==> src/rtl/hazard_scoreboard.sv <==
// Hazard/forwarding scoreboard beside ID: tracks in-flight writers, stalls load-use, issues EX forward selects.
// Optional HAZARD_PERF_CNT_EN adds saturating stall/bubble/flush counters.
module hazard_scoreboard #(
  parameter int REG_NUMBER   = 5,
  parameter int FWD_STAGES   = 3,
  parameter int LOAD_LATENCY = 1,
  localparam int SEL_W       = $clog2(FWD_STAGES + 1)
) (
  input  logic                  i_clk,
  input  logic                  i_rst,
  input  logic                  i_id_valid,
  input  logic [REG_NUMBER-1:0] i_id_rs1,
  input  logic [REG_NUMBER-1:0] i_id_rs2,
  input  logic                  i_id_use_rs1,
  input  logic                  i_id_use_rs2,
  input  logic [REG_NUMBER-1:0] i_id_rd,
  input  logic                  i_id_reg_write,
  input  logic                  i_id_mem_read,
  input  logic                  i_branch_taken,
  input  logic                  i_mem_busy,
  output logic                  o_pc_write,
  output logic                  o_if_id_write,
  output logic                  o_id_ex_bubble,
  output logic                  o_flush,
  output logic [SEL_W-1:0]      o_fwd_a,
  output logic [SEL_W-1:0]      o_fwd_b
`ifdef HAZARD_PERF_CNT_EN
  ,
  output logic [31:0]           o_stall_cycles,
  output logic [31:0]           o_bubble_count,
  output logic [31:0]           o_flush_count
`endif
);

  logic [FWD_STAGES-1:0] r_valid;
  logic [FWD_STAGES-1:0] r_regWrite;
  logic [FWD_STAGES-1:0] r_isLoad;
  logic [REG_NUMBER-1:0] r_rd [FWD_STAGES];
  logic [SEL_W-1:0]      r_fwdA;
  logic [SEL_W-1:0]      r_fwdB;

  logic [SEL_W-1:0]      w_selA;
  logic [SEL_W-1:0]      w_selB;
  logic                  w_loadHzA;
  logic                  w_loadHzB;
  logic                  w_hz;

  // Descending scan so the youngest (lowest stage) match overwrites older ones.
  always_comb begin
    w_selA    = '0;
    w_selB    = '0;
    w_loadHzA = 1'b0;
    w_loadHzB = 1'b0;
    for (int j = FWD_STAGES - 1; j >= 0; j--) begin
      if (r_valid[j] && r_regWrite[j] && (r_rd[j] == i_id_rs1) &&
          (i_id_rs1 != '0) && i_id_use_rs1) begin
        w_selA = SEL_W'(j + 1);
        if (r_isLoad[j] && (j < LOAD_LATENCY)) w_loadHzA = 1'b1;
      end
      if (r_valid[j] && r_regWrite[j] && (r_rd[j] == i_id_rs2) &&
          (i_id_rs2 != '0) && i_id_use_rs2) begin
        w_selB = SEL_W'(j + 1);
        if (r_isLoad[j] && (j < LOAD_LATENCY)) w_loadHzB = 1'b1;
      end
    end
  end

  assign w_hz           = i_id_valid && (w_loadHzA || w_loadHzB);
  assign o_pc_write     = !i_mem_busy && !w_hz;
  assign o_if_id_write  = !i_mem_busy && !w_hz;
  assign o_id_ex_bubble = !i_mem_busy && w_hz;
  assign o_flush        = !i_mem_busy && !w_hz && i_branch_taken && i_id_valid;
  assign o_fwd_a        = r_fwdA;
  assign o_fwd_b        = r_fwdB;

  // A stall inserts an empty slot at S1 while older writers keep draining.
  always_ff @(posedge i_clk or posedge i_rst) begin
    if (i_rst) begin
      r_valid    <= '0;
      r_regWrite <= '0;
      r_isLoad   <= '0;
      for (int j = 0; j < FWD_STAGES; j++) r_rd[j] <= '0;
      r_fwdA     <= '0;
      r_fwdB     <= '0;
    end else if (!i_mem_busy) begin
      r_valid    <= {r_valid[FWD_STAGES-2:0],    i_id_valid && !w_hz};
      r_regWrite <= {r_regWrite[FWD_STAGES-2:0], i_id_reg_write && !w_hz};
      r_isLoad   <= {r_isLoad[FWD_STAGES-2:0],   i_id_mem_read && !w_hz};
      r_rd[0]    <= w_hz ? '0 : i_id_rd;
      for (int j = 1; j < FWD_STAGES; j++) r_rd[j] <= r_rd[j-1];
      r_fwdA     <= w_hz ? '0 : w_selA;
      r_fwdB     <= w_hz ? '0 : w_selB;
    end
  end

`ifdef HAZARD_PERF_CNT_EN
  // Counters stick at all-ones rather than wrapping.
  always_ff @(posedge i_clk or posedge i_rst) begin
    if (i_rst) begin
      o_stall_cycles <= '0;
      o_bubble_count <= '0;
      o_flush_count  <= '0;
    end else begin
      if (i_mem_busy && (o_stall_cycles != 32'hFFFF_FFFF))
        o_stall_cycles <= o_stall_cycles + 32'd1;
      if (o_id_ex_bubble && (o_bubble_count != 32'hFFFF_FFFF))
        o_bubble_count <= o_bubble_count + 32'd1;
      if (o_flush && (o_flush_count != 32'hFFFF_FFFF))
        o_flush_count <= o_flush_count + 32'd1;
    end
  end
`endif

endmodule

==> config.mk <==
export PLATFORM = asap7
export DESIGN_NAME = hazard_scoreboard
export DESIGN_NICKNAME = d
export VERILOG_FILES = /design/src/rtl/hazard_scoreboard.sv
export SDC_FILE = /design/constraint.sdc
export NUM_CORES = 1
export LEC_CHECK = 0
export ABC_AREA = 0
export BUFFER_PORTS_ARGS = -buffer_cell BUFx2_ASAP7_75t_R
export CAP_MARGIN = 20
export CORE_UTILIZATION = 51
export CORNER = BC
export DETAILED_ROUTE_END_ITERATION = 16
export PLACE_DENSITY = 0.77
export SYNTH_ARGS = -nofsm -noshare
export SYNTH_HDL_FRONTEND = slang
export SYNTH_SLANG_ARGS = --single-unit
==> constraint.sdc <==
# times in ps, capacitances in fF
create_clock -name i_clk -period 195 [get_ports i_clk]
set_input_delay 0 -clock i_clk [delete_from_list [all_inputs] [get_ports i_clk]]
set_output_delay 0 -clock i_clk [all_outputs]
set_load 0.5 [all_outputs]
==> Word level (Yosys, flattened, before mapping) <==
Cells that the tools add are included.
{ "word_totals": {"regBits": 26, "latchBits": 0, "ram_bits": 0, "mem_bits_ro": 0, "inputBits": 24, "output_inout_bits": 8, "elab_cells": 60, "mem_count": 0} }
{ "op_classes": {"add_sub_neg": 0, "mul": 0, "n_div": 0, "magnitude_cmp": 0, "eq_ne": 6, "shifts": 0, "n_mux": 12, "bitwise": 0, "n_reduce_logical": 34} }
{ "ops": {"columns": ["op", "count"], "rows": [
  ["5-bit == test", 6],
  ["1-bit logical AND", 29],
  ["2-bit two-way mux", 8],
  ["5-bit nonzero test", 2],
  ["5-bit two-way mux", 1],
  ["1-bit two-way mux", 3],
  ["1-bit zero test", 2],
  ["1-bit logical OR", 1]
]} }

==> Logic depth before layout (Yosys ltp) <==
Gate-level depths: netlist of the first run.
{ "logic_depth": {"word_depth": 11, "ltp_mapped": 7, "mapped_depth_nobuf": 5} }

==> Least setup slack after synthesis of the first run <==
Ideal clock, no wire load.
{ "synth_path": {"path_kind": "register to output", "start": "reg r_rd[14] in the netlist's numbering", "end": "out o_pc_write", "arrival_ps": 196.8, "t_required_ps": 195.0, "path_slack_ps": -1.8, "path_stages_with_launch": 8, "path_buffers": 2, "path_cell_list": "DFFASRHQNx1 XNOR2x1 OR4x1 OR5x1 AO21x2 BUFx6f AND2x2 BUFx2"} }
{ "synth_between": {"elab_chain_len": 9, "word_cells_on_any_way": 14, "classes_between": "eq/ne (2); mux (2); reduce/logical (10)"} }
{ "synth_rtl": {"columns": ["element", "line_no", "source"], "rows": [
  ["from (decl)", "38", "logic [REG_NUMBER-1:0] r_rd [FWD_STAGES];"],
  ["5-bit == test (on tied branches)", "55, 60", null],
  ["1-bit logical AND (on tied branches) (2 in a row)", "55, 60", null],
  ["1-bit logical AND (on tied branches)", "56, 61", null],
  ["1-bit two-way mux (on tied branches)", "55, 60", null],
  ["1-bit logical OR *", "68", "assign w_hz = i_id_valid && (w_loadHzA || w_loadHzB);"],
  ["1-bit logical AND *", "68", null],
  ["1-bit zero test *", null, null],
  ["1-bit logical AND *", null, null],
  ["to (decl)", "21", "output logic o_pc_write,"]
]} }
Mark *: on every way between the ends. The rest lies on a longest branch, timed or not.

==> Worst setup path after layout of the first run <==
{ "layout_path": {"start": "reg r_rd[10] in the netlist's numbering", "end": "out o_if_id_write"} }
{ "layout_between": {"elab_chain_len": 9, "word_cells_on_any_way": 14, "classes_between": "eq/ne (2); mux (2); reduce/logical (10)"} }
{ "layout_rtl": {"columns": ["element", "line_no", "source"], "rows": [
  ["5-bit == test (on tied branches)", "55, 60", null],
  ["1-bit logical AND (on tied branches) (2 in a row)", "55, 60", null],
  ["1-bit logical AND (on tied branches)", "56, 61", null],
  ["1-bit two-way mux (on tied branches)", "55, 60", null],
  ["1-bit logical OR *", "68", null],
  ["1-bit logical AND *", "68", null],
  ["1-bit zero test *", "70", "assign o_if_id_write = !i_mem_busy && !w_hz;"],
  ["1-bit logical AND *", "70", null],
  ["to (decl)", "22", "output logic o_if_id_write,"]
]} }
Marked as above.

==> run_results.csv, run 1 <==
group,metric,value,unit
sta,relSlewSlack,0.501,
worst_setup_path,critical_path.max_fanout,3,
synthesis,yosysUniqueCellTypes,26,
synthesis,synth_common_cells,"DFFASRHQNx1, XOR2x2, AND2x2",
drt,wl_per_cell,1.65,um
cells_and_area,nFillCells,262,
synthesis,postSynthCellCount,163,
clocking,clock-sinks,26,
worst_setup_path,arrival,223,ps
clocking,tritoncts,"done",
placed_design,place.gp.congestion,0.507,
sta,fin_crit,223,ps
synthesis,synth_top_area_share,0.398,
clocking,numCtsBuffers,3,
die,die_h,8.97,um
drt,first_pass_iters,3,
clocking,cts-root-buf,"BUFx2",
cells_and_area,diodes,0,
die,die_w,8.97,um
power,vdd_ir_drop_max,0.00385,V
worst_setup_path,critPathLaunchType,"flip-flop",
synthesis,synth_top_cell_by_area,"DFFASRHQNx1",
sta,hold_viol,0,
sta,post-route-period-util,1.14,
worst_setup_path,r2r_end,"o_fwd_b[1]$_DFFE_PP0N_",
synthesis,syn_area,24.8,sq um
die,fp.coreArea,46.7,sq um
synthesis,synth_ff_type,"DFFASRHQNx1",
placed_design,io_buffers,31,
sta,timing.hold.ws,3.87,ps
status,outcome,"finished, violations left",
synthesis,yosysWarnings,1,
grt,grt.overflow.total,0,
worst_setup_path,crit_end,"o_if_id_write",
placed_design,place_ws,-0.185,ps
power,p_leak,19.0,nW
run,maxCapViolCount,0,
die,rows,25,
worst_setup_path,rrSetupSlack,-11,ps
drt,drtIter0Drc,37,
grt,grt_pass1_wl,804,um
worst_setup_path,ff2ff_path_depth,7,
worst_setup_path,worstSetupPathType,"flip-flop to output port",
die,start_util,0.531,
sta,skew,4.44,ps
grt,grt_max_degree,27,
power,p_per_area,14500,mW/mm^2
drt,viasPerCell,5.96,
synthesis,ys_ff_latch,26,
drt,drtAntennaViolNets,0,
die,die_area,80.4,sq um
worst_setup_path,crit_start,"r_rd[10]$_DFFE_PP0N_",
cells_and_area,fin_nets,274,
drt,num_vias,1783,
die,pin_count,32,
worst_setup_path,worstReg2RegStart,"r_rd[14]$_DFFE_PP0N_",
sta,drv_slew,0,
sta,fmax,4.48,GHz
clocking,clockBufferDepth,2,
clocking,clk_latency,39,ps
sta,finalSetupViolCount,16,
sta,worst_pin_slew,160,ps
clocking,clk_pin_slew_worst_paths,34,ps
synthesis,syn_area_per_cell,0.152,sq um
status,violations,"setup timing",
worst_setup_path,end_kind,"output port",
synthesis,seq_area_frac_synth,0.398,
grt,grt.total_usage,0.0792,
clocking,htreeDepth,1,
synthesis,synthTopCellsByArea,"DFFASRHQNx1, XOR2x2, AND2x2",
cells_and_area,syn2layout_area_growth,30.1,%
worst_setup_path,critPathRequiredTime,195,ps
power,p_total,468,uW
synthesis,ys_async_sr_fraction,1.00,
drt,routed_wl,492,um
cells_and_area,final_layout_size_suffix_gt1_frac,0.550,
drt,drcViolationCount,0,
sta,worst_slack,-28.2,ps
synthesis,synth.most_common_cell,"DFFASRHQNx1",
grt,grt_pass1_vias,1769,
placed_design,dp_hpwl,373,um
min_path,hold_path.class,"input port to flip-flop",
sta,rsz0062_at_grt,"yes",
==> through the flow <==
step,instance area (sq um),setup TNS [ps],utilization,instances
floorplan,25.9,-0.0289,-,188
global placement,29.8,0,0.640,271
detailed placement,29.8,-0.264,0.640,271
CTS,31.8,-124,0.683,297
global route,32.2,-281,0.691,299
finish,32.2,-208,0.691,299
==> power breakdown <==
group	switching (mW)	total, mW	internal, mW	leakage (nW)
clock network	0.0635	0.0879	0.0243	0.179
registers	0.0214	0.206	0.185	3.05
logic	0.0681	0.174	0.106	15.7
total	0.153	0.468	0.315	19.0
==> worst max-delay path: stages (launching register included) <==
cell	delay, ps
DFFASRHQNx1	52
BUFx3	19
XOR2x2	23
AND4x1	27
NAND3x1	12
AO21x2	24
AND2x4	16
BUFx3	12
==> metal layers <==
layer  vias up  global-route usage  routed length [um]
M1         686                   -                   -
M2         985               0.181                 196
M3          94               0.167                 241
M4          18              0.0157                  36
M5           0              0.0198                  17
M6           0                   0                   0
M7           -                   0                   0
==> layout make-up <==
type	instances	area, sq um	area share
sequential	26	9.86	0.306
timing repair buffer	64	5.12	0.159
tap	50	1.46	0.0452
tie	26	1.14	0.0353
inverter	15	0.656	0.0204
clock buffer	3	0.219	0.00678
multi-input combinational	114	13.7	0.426
clock inverter	1	0.0729	0.00226
==> sequential cells by signal, indices dropped and copies added, names as in the netlist <==
register and flops:
r_valid 3, r_regWrite 3, r_isLoad 1, r_rd 15
o_fwd_b 2, o_fwd_a 2
==> logic make-up after synthesis <==
logic type	after synthesis	share of synthesized area
xor+xnor	30	0.197
other cells	1	0.00177
buf+inv	22	0.0500
flops	26	0.398
simple gates	52	0.199
compound gates	32	0.155
==> layout by cell type, fill, tap and decap left out <==
cell / instances
OA211x2: 4
OR5x1: 3
DFFASRHQNx1: 26
INVx3: 1
AOI21x1: 7
AO22x2: 10
XNOR2x2: 1
AND2x2: 18
AND3x1: 3
AND2x4: 1
NAND3x1: 2
AO32x1: 1
AO21x2: 1
INVx1: 15
AND4x1: 7
BUFx6f: 3
BUFx2: 48
OR4x1: 1
OA21x2: 8
BUFx3: 16
XOR2x2: 25
NAND2x1: 13
AND5x1: 1
TIEHIx1: 26
XNOR2x1: 4
OR2x2: 1
AO21x1: 1
NOR2x1: 2
==> how the worst min path moves through the flow <==
stage	start	endpoint	slack [ps]	cells after the start
finish	i_id_use_rs2	o_fwd_b[0]$_DFFE_PP0N_	4	4
global route	i_id_use_rs2	o_fwd_b[0]$_DFFE_PP0N_	3	4
CTS	i_id_use_rs2	o_fwd_b[0]$_DFFE_PP0N_	3	4
detailed placement	i_id_reg_write	r_regWrite[0]$_DFFE_PP0N_	26	3
global placement	i_id_mem_read	r_isLoad[0]$_DFFE_PP0N_	25	3
floorplan	i_branch_taken	o_flush	8	1
==> timing repair <==
item	4_1_cts	5_1_grt
pin swaps	8	16
hold endpoints to repair	44	0
setup endpoints to repair	7	16
resized for setup	3	7
hold buffers	18	0
setup buffers	4	2
No activity file was read; power rests on OpenSTA's default activity.
==> run 2, diff against run 1 <==
Settings changed: CORE_UTILIZATION 51 to 50, PLACE_DENSITY 0.77 to 0.76.
==> run 2 against run 1 <==
Against the previous run:
- the flow still finishes with violations (setup timing)
- non-clock buffer count fell by 1
- clock-buffer cell count unchanged
- clock power increased by 2%
- utilization is 0.78 points lower
- worst setup slack worse by 4.3 ps
- via count up 0.45%
- combinational power about the same
- critical endpoint is now o_pc_write
==> run_results.csv, run 2 (synthesis gave the netlist of run 1 again) <==
group,metric,value,unit
die,die_area,81.7,sq um
power,p_leak,18.8,nW
placed_design,dp_hpwl,393,um
cells_and_area,regMostFlops,"r_rd",
sta,hold_viol,0,
worst_setup_path,critical_path.max_fanout,3,
die,die_h,9.04,um
worst_setup_path,arrival,227,ps
power,vdd_ir_drop_max,0.00361,V
die,die_w,9.04,um
worst_setup_path,critPathLaunchType,"flip-flop",
sta,worst_slack,-32.5,ps
worst_setup_path,ff2ff_path_depth,8,
sta,drv_slew,0,
drt,drtAntennaViolNets,0,
grt,grt.overflow.total,0,
clocking,clk_latency,39,ps
placed_design,detailed_place.area,29.8,sq um
drt,num_vias,1791,
die,rows,25,
worst_setup_path,r2r_end,"r_rd[12]$_DFFE_PP0N_",
cells_and_area,final_common_cell,"BUFx2",
placed_design,place_ws,1.54,ps
drt,wl_per_cell,1.69,um
run,maxCapViolCount,0,
sta,skew,4.11,ps
sta,post-route-period-util,1.17,
cells_and_area,diodes,0,
die,fp.coreArea,47.0,sq um
worst_setup_path,cp_slowest_cell,"DFFASRHQNx1",
drt,viasPerCell,6.01,
drt,drcViolationCount,0,
cells_and_area,largest_registers,"r_rd: 15 flops, r_regWrite: 3 flops, r_valid: 3 flops",
grt,grt.total_usage,0.0834,
sta,finalSetupViolCount,15,
drt,drtIter0Drc,20,
cells_and_area,syn2layout_area_growth,29.7,%
grt,grt_pass1_vias,1795,
worst_setup_path,end_kind,"output port",
sta,fmax,4.40,GHz
cells_and_area,final_layout_size_suffix_gt1_frac,0.540,
clocking,clock-sinks,26,
sta,worst_pin_slew,159,ps
sta,relSlewSlack,0.503,
die,start_util,0.527,
clocking,htreeDepth,1,
grt,grt_max_degree,27,
cells_and_area,nFillCells,237,
cells_and_area,finish.utilization,0.683,
drt,routed_wl,504,um
worst_setup_path,worst_path_largest_cell_delay,53,ps
worst_setup_path,crit_start,"r_rd[14]$_DFFE_PP0N_",
placed_design,place.gp.congestion,0.525,
cells_and_area,design_area,32.1,sq um
grt,grt_pass1_wl,845,um
status,outcome,"finished, violations left",
worst_setup_path,worstReg2RegStart,"r_rd[14]$_DFFE_PP0N_",
drt,first_pass_iters,2,
status,violations,"setup timing",
die,pin_count,32,
clocking,numCtsBuffers,3,
sta,tns,-360,ps
worst_setup_path,crit_chain,"XNOR2x1, OR4x1, OR5x1, AO21x2, AND2x4, BUFx3",
cells_and_area,fin_nets,273,
cells_and_area,final_cell_mix,"BUFx2, DFFASRHQNx1, TIEHIx1, XOR2x2, AND2x2",
cells_and_area,finish.cell_count_without_fillers,298,
worst_setup_path,critPathRequiredTime,195,ps
min_path,hold_path.class,"input port to flip-flop",
sta,fin_crit,227,ps
sta,timing.hold.ws,2.03,ps
worst_setup_path,worstSetupPathType,"flip-flop to output port",
worst_setup_path,crit_end,"o_pc_write",
placed_design,io_buffers,31,
clocking,cts-root-buf,"BUFx2",
sta,rsz0062_at_grt,"yes",
cells_and_area,largest_reg_flops,15,
worst_setup_path,rrSetupSlack,-26,ps
clocking,tritoncts,"done",
power,p_per_area,14600,mW/mm^2
clocking,clockBufferDepth,2,
clocking,clk_pin_slew_worst_paths,35,ps
placed_design,dp_cells,271,
power,p_total,469,uW
run 2: critical path, delay by kind of cell, from the launching register on:
| family | cells | cell delay, ps |
|---|---|---|
| DFF | 1 | 53 |
| and+or+nand+nor | 3 | 80 |
| AOI/OAI and AO/OA | 1 | 24 |
| xor gates and xnor gates | 1 | 18 |
| buffers and inverters | 1 | 12 |
run 2: final cells by class:
class | count | area (sq um) | share of cell area
flip-flops and latches | 26 | 9.86 | 0.307
clock inverters | 1 | 0.0729 | 0.00227
well taps | 50 | 1.46 | 0.0454
inverters | 15 | 0.656 | 0.0204
repair buffers | 63 | 5.03 | 0.157
multi-input cells | 114 | 13.7 | 0.426
tie cells | 26 | 1.14 | 0.0354
clock buffers | 3 | 0.219 | 0.00681
run 2: where the power goes:
group | switching (mW) | leakage [nW] | total [mW] | internal, mW
registers | 0.0229 | 3.05 | 0.208 | 0.185
logic | 0.0670 | 15.6 | 0.171 | 0.104
clock network | 0.0652 | 0.179 | 0.0896 | 0.0243
total | 0.155 | 18.8 | 0.469 | 0.313
run 2: how the worst min path moves through the flow:
stage	cells past startpoint	start	slack, ps	endpoint
finish	4	i_id_use_rs2	2	o_fwd_b[0]$_DFFE_PP0N_
global route	4	i_id_use_rs2	0.08	o_fwd_b[0]$_DFFE_PP0N_
CTS	4	i_id_use_rs2	2	o_fwd_b[0]$_DFFE_PP0N_
detailed placement	3	i_id_mem_read	26	r_isLoad[0]$_DFFE_PP0N_
global placement	3	i_id_rd[4]	26	r_rd[14]$_DFFE_PP0N_
floorplan	1	i_branch_taken	8	o_flush
run 2: timing repair:
item,in CTS,in global routing
gates cloned,0,0
endpoints found under the setup margin,6,15
setup buffers,4,1
hold endpoints to repair,40,0
resized for setup,5,4
hold buffers,18,0
pin swaps,6,14
run 2: routing by layer:
metal | routed length [um] | GRT usage
M2 | 184 | 0.183
M3 | 261 | 0.181
M4 | 42 | 0.0172
M5 | 16 | 0.0224
M6 | 0 | 0
M7 | 0 | 0
==> run 3, diff against run 2 <==
Settings changed: CORE_ASPECT_RATIO set to 1.2, HOLD_SLACK_MARGIN set to 6.0.
==> run 3 against run 2 <==
Against the previous run:
- the flow still finishes with violations (setup timing)
- routed wire length fell by 4.2%
- via count rose by 1.0%
- sequential power barely moved
- critical path type unchanged
- critical endpoint unchanged
==> run_results.csv, run 3 (synthesis gave the netlist of run 1 again) <==
group,metric,value,unit
status,outcome,"finished, violations left",
status,violations,"setup timing",
worst_setup_path,end_kind,"output port",
placed_design,detailed_place.area,30.3,sq um
power,p_leak,18.7,nW
sta,relSlewSlack,0.505,
power,p_per_area,15000,mW/mm^2
die,die_w,8.43,um
die,die_area,81.8,sq um
cells_and_area,nFillCells,276,
cells_and_area,largest_reg_flops,15,
worst_setup_path,rrSetupSlack,-20,ps
sta,rsz0062_at_grt,"yes",
worst_setup_path,worst_path_largest_cell_delay,52,ps
die,die_h,9.71,um
placed_design,place.gp.congestion,0.529,
sta,skew,3.55,ps
clocking,clk_latency,37,ps
cells_and_area,final_cell_mix,"BUFx2, DFFASRHQNx1, TIEHIx1, XOR2x2, BUFx3",
power,intPower,340,uW
sta,worst_pin_slew,158,ps
power,p_sw_frac,0.308,
drt,first_pass_iters,2,
placed_design,dp_hpwl,366,um
clocking,tritoncts,"done",
sta,worst_slack,-32.9,ps
worst_setup_path,critPathLaunchType,"flip-flop",
worst_setup_path,cp_slowest_cell,"DFFASRHQNx1",
sta,hold_viol,0,
run,maxCapViolCount,0,
cells_and_area,finish.utilization,0.679,
die,fp.coreArea,48.2,sq um
clocking,clock-sinks,26,
sta,fin_crit,228,ps
min_path,hp-start,"i_id_rd[4]",
power,p_comb_frac,0.370,
min_path,holdPathStages,5,
die,rows,28,
placed_design,place_ws,0.886,ps
drt,wl_per_cell,1.56,um
sta,finalSetupViolCount,15,
drt,drtAntennaViolNets,0,
die,pin_count,32,
grt,grt.total_usage,0.0757,
worst_setup_path,r2r_end,"r_rd[10]$_DFFE_PP0N_",
cells_and_area,regMostFlops,"r_rd",
clocking,clockBufferDepth,2,
worst_setup_path,ff2ff_path_depth,7,
worst_setup_path,crit_chain,"XNOR2x1, OR4x1, OR5x1, AO21x2, AND2x4, BUFx3",
worst_setup_path,path_delay_family,"simple AND/OR/NAND/NOR gates",
worst_setup_path,critPathRequiredTime,195,ps
clocking,htreeDepth,1,
cells_and_area,final_layout_size_suffix_gt1_frac,0.557,
drt,viasPerCell,5.85,
power,pwr-share-seq,0.418,
worst_setup_path,crit_cells,6,
drt,num_vias,1809,
min_path,hold_end,"r_rd[14]$_DFFE_PP0N_",
worst_setup_path,worstSetupPathType,"flip-flop to output port",
drt,drtIter0Drc,26,
cells_and_area,final_common_cell,"BUFx2",
min_path,hold_path.class,"input port to flip-flop",
clocking,cts-root-buf,"BUFx2",
drt,routed_wl,483,um
worst_setup_path,critical_path.max_fanout,4,
cells_and_area,design_area,32.7,sq um
cells_and_area,fin_nets,278,
power,vdd_ir_drop_max,0.00362,V
grt,grt.overflow.total,0,
clocking,clk_pin_slew_worst_paths,32,ps
worst_setup_path,arrival,228,ps
worst_setup_path,worstReg2RegStart,"r_rd[14]$_DFFE_PP0N_",
clocking,numCtsBuffers,3,
placed_design,io_buffers,31,
power,p_sw,151,uW
grt,grt_pass1_wl,783,um
power,clkPwrFrac,0.213,
cells_and_area,largest_registers,"r_rd: 15 flops, r_regWrite: 3 flops, r_valid: 3 flops",
sta,post-route-period-util,1.17,
grt,grt_pass1_vias,1733,
drt,drcViolationCount,0,
sta,drv_slew,0,
sta,fmax,4.39,GHz
worst_setup_path,cp_num_buf_inv,1,
sta,timing.hold.ws,6.12,ps
power,p_total,491,uW
die,start_util,0.514,
cells_and_area,syn2layout_area_growth,32.0,%
cells_and_area,diodes,0,
grt,grt_max_degree,32,
## run 3: cell types whose count changed in the layout (fill, tap and decap cells not counted)
cell | before | now
BUFx8 | 0 | 1
AO22x2 | 8 | 10
INVx3 | 1 | 0
AO22x1 | 2 | 0
BUFx3 | 15 | 19
BUFx6f | 3 | 1
BUFx2 | 48 | 51
## run 3: how the worst max path moves through the flow
stage / start / slack, ps / endpoint
after floorplan: r_rd[10]$_DFFE_PP0N_ / -0.03 / o_pc_write
after global placement: r_rd[10]$_DFFE_PP0N_ / 3 / o_if_id_write
after detailed placement: r_rd[12]$_DFFE_PP0N_ / 0.9 / o_if_id_write
after CTS: r_rd[14]$_DFFE_PP0N_ / -33 / o_if_id_write
after global routing: r_rd[14]$_DFFE_PP0N_ / -37 / o_pc_write
final: r_rd[14]$_DFFE_PP0N_ / -33 / o_pc_write
## run 3: layout make-up
class	count	area (sq um)	share of cell area
Inverter	15	0.656	0.0201
Tap cell	56	1.63	0.0499
Timing Repair Buffer	68	5.31	0.162
Tie cell	26	1.14	0.0348
Multi-Input combinational cell	114	13.7	0.420
Sequential cell	26	9.86	0.301
Clock buffer	4	0.394	0.0120
## run 3: power by group through the flow
stage               registers (mW)  clock network (mW)  logic, mW
finish                       0.205               0.105      0.181
global route                 0.207               0.109      0.188
CTS                          0.205               0.105      0.180
detailed placement           0.210                   0      0.170
global placement             0.210                   0      0.169
floorplan                    0.211                   0      0.126
## run 3: tightest hold or removal path, cell delays in order
cell	delay [ps]
BUFx2	10
BUFx2	12
BUFx2	12
AND2x2	12
AO22x2	13
## run 3: routing by layer
layer	track usage	wire, um
M2	0.165	169
M3	0.163	257
M4	0.0193	43
M5	0.0200	12
M6	0	0
M7	0	0
## run 3: stage by stage
step	instances	TNS, ps
6_report	309	-302
2_1_floorplan	188	-0.0289
3_5_place_dp	280	0
4_1_cts	308	-192
5_1_grt	309	-344
3_3_place_gp	280	0
## run 3: repair_timing
action | CTS | global route
pin swaps | 7 | 13
resized for setup | 4 | 4
hold buffers | 21 | 0
setup buffers | 3 | 1
hold endpoints to repair | 37 | 0
setup endpoints to repair | 10 | 15
